$ cat src/rtl/la_capture_pkg.sv
// Shared types and defaults for the logic-analyser capture block.
// FSM state encoding, default widths, divider width and a state helper.
package la_capture_pkg;

   localparam int AW_DEF = 8;
   localparam int DW_DEF = 8;
   localparam int DIV_W  = 16;

   typedef enum logic [2:0] {
      ST_IDLE = 3'd0,
      ST_PRE  = 3'd1,
      ST_WAIT = 3'd2,
      ST_POST = 3'd3,
      ST_DONE = 3'd4
   } la_state_e;

   function automatic logic is_capturing(input la_state_e s);
      return (s == ST_PRE) || (s == ST_WAIT) || (s == ST_POST);
   endfunction

endpackage

$ cat src/rtl/la_capture_if.sv
// Bus between the host/trigger side (master) and la_capture (slave).
// Read handshake: rd_en is a request honoured only while done=1; each accepted
// request returns exactly one rd_valid strobe with rd_data on the next cycle.
interface la_capture_if #(
   parameter int AW = 8,
   parameter int DW = 8
);
   import la_capture_pkg::*;

   logic [DW-1:0] din;
   logic          trig_in;
   logic          arm;
   logic [AW-1:0] pre_cnt;
   logic          rd_en;
   logic          busy;
   logic          done;
   logic [AW-1:0] trig_addr;
   logic [DW-1:0] rd_data;
   logic          rd_valid;
   la_state_e     state;

   modport master (
      output din, trig_in, arm, pre_cnt, rd_en,
      input  busy, done, trig_addr, rd_data, rd_valid, state
   );

   modport slave (
      input  din, trig_in, arm, pre_cnt, rd_en,
      output busy, done, trig_addr, rd_data, rd_valid, state
   );

endinterface

$ cat src/rtl/la_capture_ram.sv
// Sample RAM: one write port and one registered read port, DEPTH x DW.
// Only the read register is reset; the array contents are don't-care.
module la_capture_ram #(
   parameter int AW = 8,
   parameter int DW = 8
) (
   input  logic          clk,
   input  logic          nrst,
   input  logic          we,
   input  logic [AW-1:0] waddr,
   input  logic [DW-1:0] wdata,
   input  logic          re,
   input  logic [AW-1:0] raddr,
   output logic [DW-1:0] rdata
);

   logic [DW-1:0] mem [2**AW];

   always_ff @(posedge clk) begin
      if (we) mem[waddr] <= wdata;
   end

   always_ff @(posedge clk) begin
      if (!nrst)   rdata <= '0;
      else if (re) rdata <= mem[raddr];
   end

endmodule

$ cat src/rtl/la_capture.sv
// Capture controller: pre-trigger fill, trigger wait, post-trigger fill, readback.
// Optional sample-rate divider enabled by defining LA_SAMPLE_DIV_EN.
module la_capture
   import la_capture_pkg::*;
#(
   parameter int AW = AW_DEF,
   parameter int DW = DW_DEF
) (
   input  logic             clk,
   input  logic             nrst,
`ifdef LA_SAMPLE_DIV_EN
   input  logic [DIV_W-1:0] sample_div,
`endif
   la_capture_if.slave      bus
);

   la_state_e     state;
   logic [AW-1:0] wr_ptr;
   logic [AW-1:0] rd_ptr;
   logic [AW-1:0] cnt;
   logic [AW-1:0] pre_lat;
   logic [AW-1:0] trig_addr;
   logic [AW-1:0] wr_ptr_inc;
   logic [AW-1:0] post_len;
   logic          busy;
   logic          done;
   logic          rd_valid;
   logic          sample;
   logic          wr_en;
   logic          rd_fire;

   assign wr_ptr_inc = wr_ptr + AW'(1);
   // DEPTH-1-pre in AW-bit arithmetic is simply the bitwise complement.
   assign post_len   = ~pre_lat;
   assign wr_en      = sample && is_capturing(state) && !bus.arm;
   assign rd_fire    = bus.rd_en && (state == ST_DONE) && !bus.arm;

`ifdef LA_SAMPLE_DIV_EN
   logic [DIV_W-1:0] div_cnt;

   // Strobe on the first cycle after arm, then every sample_div+1 cycles.
   always_ff @(posedge clk) begin
      if (!nrst)                                div_cnt <= '0;
      else if (bus.arm || div_cnt >= sample_div) div_cnt <= '0;
      else                                      div_cnt <= div_cnt + DIV_W'(1);
   end

   assign sample = (div_cnt == '0);
`else
   assign sample = 1'b1;
`endif

   always_ff @(posedge clk) begin
      if (!nrst) begin
         state     <= ST_IDLE;
         wr_ptr    <= '0;
         rd_ptr    <= '0;
         cnt       <= '0;
         pre_lat   <= '0;
         trig_addr <= '0;
         busy      <= 1'b0;
         done      <= 1'b0;
         rd_valid  <= 1'b0;
      end else begin
         rd_valid <= rd_fire;
         if (bus.arm) begin
            wr_ptr  <= '0;
            pre_lat <= bus.pre_cnt;
            cnt     <= bus.pre_cnt;
            busy    <= 1'b1;
            done    <= 1'b0;
            state   <= (bus.pre_cnt != '0) ? ST_PRE : ST_WAIT;
         end else begin
            case (state)
               ST_PRE: if (sample) begin
                  wr_ptr <= wr_ptr_inc;
                  cnt    <= cnt - AW'(1);
                  if (cnt == AW'(1)) state <= ST_WAIT;
               end
               ST_WAIT: if (sample) begin
                  wr_ptr <= wr_ptr_inc;
                  if (bus.trig_in) begin
                     trig_addr <= wr_ptr;
                     cnt       <= post_len;
                     if (post_len == '0) begin
                        state  <= ST_DONE;
                        busy   <= 1'b0;
                        done   <= 1'b1;
                        rd_ptr <= wr_ptr_inc;
                     end else begin
                        state <= ST_POST;
                     end
                  end
               end
               ST_POST: if (sample) begin
                  wr_ptr <= wr_ptr_inc;
                  cnt    <= cnt - AW'(1);
                  if (cnt == AW'(1)) begin
                     state  <= ST_DONE;
                     busy   <= 1'b0;
                     done   <= 1'b1;
                     rd_ptr <= wr_ptr_inc;
                  end
               end
               ST_DONE: if (rd_fire) rd_ptr <= rd_ptr + AW'(1);
               default: state <= ST_IDLE;
            endcase
         end
      end
   end

   la_capture_ram #(.AW(AW), .DW(DW)) u_ram (
      .clk   (clk),
      .nrst  (nrst),
      .we    (wr_en),
      .waddr (wr_ptr),
      .wdata (bus.din),
      .re    (rd_fire),
      .raddr (rd_ptr),
      .rdata (bus.rd_data)
   );

   assign bus.busy      = busy;
   assign bus.done      = done;
   assign bus.trig_addr = trig_addr;
   assign bus.rd_valid  = rd_valid;
   assign bus.state     = state;

endmodule

$ cat src/flat_wrapper.sv
// flat-port wrapper written by rule: the top's interface ports become plain ports
module la_capture_flat import la_capture_pkg::*;
#(
   parameter int AW = AW_DEF,
   parameter int DW = DW_DEF
)
  (clk, nrst, bus_din, bus_trig_in, bus_arm, bus_pre_cnt, bus_rd_en, bus_busy, bus_done, bus_trig_addr, bus_rd_data, bus_rd_valid, bus_state);
  la_capture_if #(.AW(AW), .DW(DW)) bus_i ();
  input  logic clk;
  input  logic nrst;
  input wire logic [$bits(bus_i.din)-1:0] bus_din;
  input wire logic [$bits(bus_i.trig_in)-1:0] bus_trig_in;
  input wire logic [$bits(bus_i.arm)-1:0] bus_arm;
  input wire logic [$bits(bus_i.pre_cnt)-1:0] bus_pre_cnt;
  input wire logic [$bits(bus_i.rd_en)-1:0] bus_rd_en;
  output wire logic [$bits(bus_i.busy)-1:0] bus_busy;
  output wire logic [$bits(bus_i.done)-1:0] bus_done;
  output wire logic [$bits(bus_i.trig_addr)-1:0] bus_trig_addr;
  output wire logic [$bits(bus_i.rd_data)-1:0] bus_rd_data;
  output wire logic [$bits(bus_i.rd_valid)-1:0] bus_rd_valid;
  output wire logic [$bits(bus_i.state)-1:0] bus_state;
  assign bus_i.din = bus_din;
  assign bus_i.trig_in = bus_trig_in;
  assign bus_i.arm = bus_arm;
  assign bus_i.pre_cnt = bus_pre_cnt;
  assign bus_i.rd_en = bus_rd_en;
  assign bus_busy = bus_i.busy;
  assign bus_done = bus_i.done;
  assign bus_trig_addr = bus_i.trig_addr;
  assign bus_rd_data = bus_i.rd_data;
  assign bus_rd_valid = bus_i.rd_valid;
  assign bus_state = bus_i.state;
  la_capture #(.AW(AW), .DW(DW)) u_core (.clk(clk), .nrst(nrst), .bus(bus_i));
endmodule
$ cat config.mk
export PLATFORM = ihp-sg13g2
export DESIGN_NAME = la_capture_flat
export DESIGN_NICKNAME = d
export VERILOG_FILES = /design/src/rtl/la_capture_pkg.sv /design/src/rtl/la_capture_if.sv /design/src/rtl/la_capture_ram.sv /design/src/rtl/la_capture.sv /design/src/flat_wrapper.sv
export SDC_FILE = /design/constraint.sdc
export NUM_CORES = 2
export LEC_CHECK = 0
export ABC_CLOCK_PERIOD_IN_PS = 3000
export BUFFER_PORTS_ARGS = -buffer_cell sg13g2_buf_2
export CAP_MARGIN = 5
export CORE_UTILIZATION = 50
export CTS_BUF_LIST = sg13g2_buf_16
export CTS_CLUSTER_SIZE = 6
export DETAILED_ROUTE_END_ITERATION = 10
export PLACE_DENSITY = 0.78
export SKIP_LAST_GASP = 1
export SLEW_MARGIN = 15
export SYNTH_ARGS = -nofsm -noshare
export SYNTH_HDL_FRONTEND = slang
export SYNTH_SLANG_ARGS = --single-unit
export TNS_END_PERCENT = 10
$ cat constraint.sdc
create_clock -name clk -period 3 [get_ports clk]
set_input_delay 0.6 -clock clk [delete_from_list [all_inputs] [get_ports clk]]
set_output_delay 0.6 -clock clk [all_outputs]
set_load 0.01 [all_outputs]
==> flow_metrics.env <==
export IMPL_min_to="u_core.bus.done"
export IMPL_cts_root_buffer="buf_16"
export IMPL_io_pins=43
export IMPL_dieArea_um2=413000
export IMPL_tightest_slew_ps=771
export IMPL_grt_setup_unrepaired="false"
export IMPL_hold_viol_final=0
export IMPL_hpwl_um=305000
export IMPL_pre_cts_ws_ps=334
export IMPL_multiInputGateArea_um2=70200
export IMPL_violations="max-fanout violations"
export IMPL_min_from="u_core.bus.done"
export IMPL_final_cell_area_um2=218000
export IMPL_placed_area_um2=197000
export IMPL_setup_tns_ps=0
export IMPL_finalCritPeriodShare_pct=91.2
export IMPL_synth_ff_type="dfrbpq_1"
export IMPL_numPortBuffers=42
export IMPL_drcViolationCount=0
export IMPL_initial_core_util_pct=50.3
export IMPL_drive_gt1_share_pct=8.91
export IMPL_yosys_warnings=1
export IMPL_dieWidth_um=643
export IMPL_critPathMaxFanout=7
export IMPL_seq_area_frac_synth_pct=55.8
export IMPL_core_area_um2=367000
export IMPL_grt_total_usage_pct=12.5
export IMPL_ff2ff_path_depth=7
export IMPL_cts_resized=0
export IMPL_status="complete, but fails checks"
export IMPL_r2r_start="u_core.rd_ptr[3]"
export IMPL_maxSlewViolCount=0
export IMPL_clk_pin_slew_ps=20
export IMPL_final_common_cell="mux2_1"
export IMPL_hold_buffers=0
export IMPL_ir_drop_mv=8.67
export IMPL_cts_sinks=2102
export IMPL_rows=160
export IMPL_area_delta_synth_final_pct=18.3
export IMPL_antenna_found_initial=2
export IMPL_crit_type="reg2reg"
export IMPL_die_h_um=643
export IMPL_avgRoutedWirePerCell_um=42.6
export IMPL_grt_max_degree=17
export IMPL_drv_fanout=2
export IMPL_register_area_um2=103000
export IMPL_dp_cells=9191
export IMPL_skew_ps=46.2
export IMPL_synth_cell_types=38
export IMPL_synthCells=6901
export IMPL_gr_total_overflow=0
export IMPL_grt_pass1_wl_um=584000
export IMPL_layout_setup_ws_ps=263
export IMPL_ant_nets=0
export IMPL_grt_pass1_vias=66268
export IMPL_layout_common_cells="mux2_1 (2,245), dfrbpq_1 (2,102), tiehi (2,102)"
export IMPL_n_fill_cell=16744
export IMPL_arrival_ps=3090
export IMPL_worstPathRequired_ps=3360
export IMPL_max_slew_margin_pct=69.2
export IMPL_taps=0
export IMPL_worstReg2RegEnd="u_core.u_ram.rdata[1]"
export IMPL_drt_vias_per_instance=6.62
export IMPL_ctsLongestPathBuffers=4
export IMPL_setup_viol=0
export IMPL_cts_made_buffers=432
export IMPL_firstDrtPassIters=7
export IMPL_instances_no_fill=9659
export IMPL_hold_depth=2
export IMPL_cp_end_kind="flip-flop"
export IMPL_syn_area_um2=185000
export IMPL_syn_avg_cell_area_um2=26.7
export IMPL_fmax_mhz=365
export IMPL_cts_tree="built"
export IMPL_hp_class="reg2reg"
export IMPL_p_leak_nw=11000
export IMPL_min_period_ps=2740
export IMPL_insertion_delay_ps=490
export IMPL_fin_hold_ws_ps=287
export IMPL_synth_seq_cells=2102
export IMPL_setup_worst_path_start_class="flip-flop"
export IMPL_htree_num_levels=6
export IMPL_cts_setup_buffers=0
export IMPL_power_density_nw_per_um2=331
export IMPL_finalWirelength_um=411000
export IMPL_rrSetupSlack_ps=260
export IMPL_gp_congestion=0.511
export IMPL_first_iter_violations=4690
export IMPL_maxCapViolCount=0
export IMPL_final_nets=9646
export IMPL_vias=63940
-- cells in the mapped netlist (5+ instances only) --
cell,count,area [um^2]
nor3_1,27,245
nand2b_1,72,653
buf_1,294,2130
and2_1,42,381
o21ai_1,138,1250
xnor2_1,10,145
a221oi_1,76,1100
inv_1,26,142
mux4_1,473,18000
buf_4,225,3270
nor4_1,8,87.1
buf_16,5,227
or4_1,6,87.1
nand2_1,272,1970
a21oi_1,77,699
nand3b_1,5,63.5
a21o_1,21,267
dfrbpq_1,2102,103000
nand3_1,53,481
nor2_2,45,490
nand2_2,62,675
or3_1,6,76.2
nor2_1,130,943
buf_2,124,1120
and3_1,8,102
a22oi_1,73,792
nand4_1,22,240
nor2b_1,32,290
mux2_1,2245,40700
or2_1,16,145
buf_8,192,4530
-- per-stage QoR --
| step | util [%] | power [mW] |
|---|---|---|
| final | 59.4 | 72.2 |
| after global placement | 53.7 | 40.0 |
| after CTS | 59.4 | 72.0 |
| after global routing | 59.4 | 73.3 |
| after floorplan | - | 39.6 |
| after detailed placement | 53.7 | 40.1 |
-- flip-flops by register name (all words and copies together) (netlist names) --
signal / count
u_core.rd_ptr: 8
u_core.wr_ptr: 8
u_core.bus.rd_valid: 1
u_core.bus.busy: 1
u_core.u_ram.mem: 2048
u_core.bus.trig_addr: 8
u_core.cnt: 8
u_core.pre_lat: 8
u_core.bus.done: 1
u_core.u_ram.rdata: 8
u_core.bus.state: 3
-- cells by family (layout without fill, tap and decap cells) --
group / count (synthesis) / in the layout / share of synthesized area (%)
buffers and inverters: 866 / 1521 / 6.19
other: 1 / 2104 / 0.00393
and+or+nand+nor: 817 / 817 / 3.85
AOI/OAI and AO/OA: 385 / 385 / 2.23
xor gates and xnor gates: 12 / 12 / 0.0944
DFF: 2102 / 2102 / 55.8
muxes: 2718 / 2718 / 31.8
-- final cells by class --
cell class | instances | share of cell area (%)
clock inverters | 1 | 0.00499
repair buffers | 1029 | 3.94
multi-input cells | 3932 | 32.1
tie cells | 2102 | 6.99
inverters | 26 | 0.0648
clock buffers | 465 | 9.66
diodes | 2 | 0.00499
flip-flops and latches | 2102 | 47.2
-- worst max-delay path by stage --
| stage | from | end | slack, ps | depth (start not counted) |
|---|---|---|---|---|
| 2_1_floorplan | bus_arm | u_core.u_ram.mem[9][4] | 1350 | 9 |
| 3_3_place_gp | bus_arm | u_core.u_ram.mem[171][5] | 400 | 8 |
| 3_5_place_dp | bus_arm | u_core.u_ram.mem[170][4] | 330 | 8 |
| 4_1_cts | u_core.rd_ptr[0] | u_core.u_ram.rdata[0] | 430 | 10 |
| 5_1_grt | u_core.bus.state[0] | u_core.u_ram.mem[172][1] | 150 | 8 |
| 6_report | u_core.rd_ptr[3] | u_core.u_ram.rdata[1] | 260 | 7 |
-- per-layer routing --
metal	vias to the layer above	track usage, %	routed length [um]
Metal1	30643	-	-
Metal2	31042	29.7	206000
Metal3	2180	20.1	182000
Metal4	75	0.782	21600
Metal5	-	0.107	1490
-- power breakdown --
part	internal [mW]	switching, mW
registers	38.1	0.0521
logic	0.580	1.11
clock network	22.5	9.82
-- worst max-delay path, stage by stage (launching register included) --
cell,delay (ps)
dfrbpq_1,360
inv_1,430
nor2_1,480
a221oi_1,240
a221oi_1,630
or4_1,260
nand3_1,90
o21ai_1,110
No activity file was read; power rests on OpenSTA's default activity.
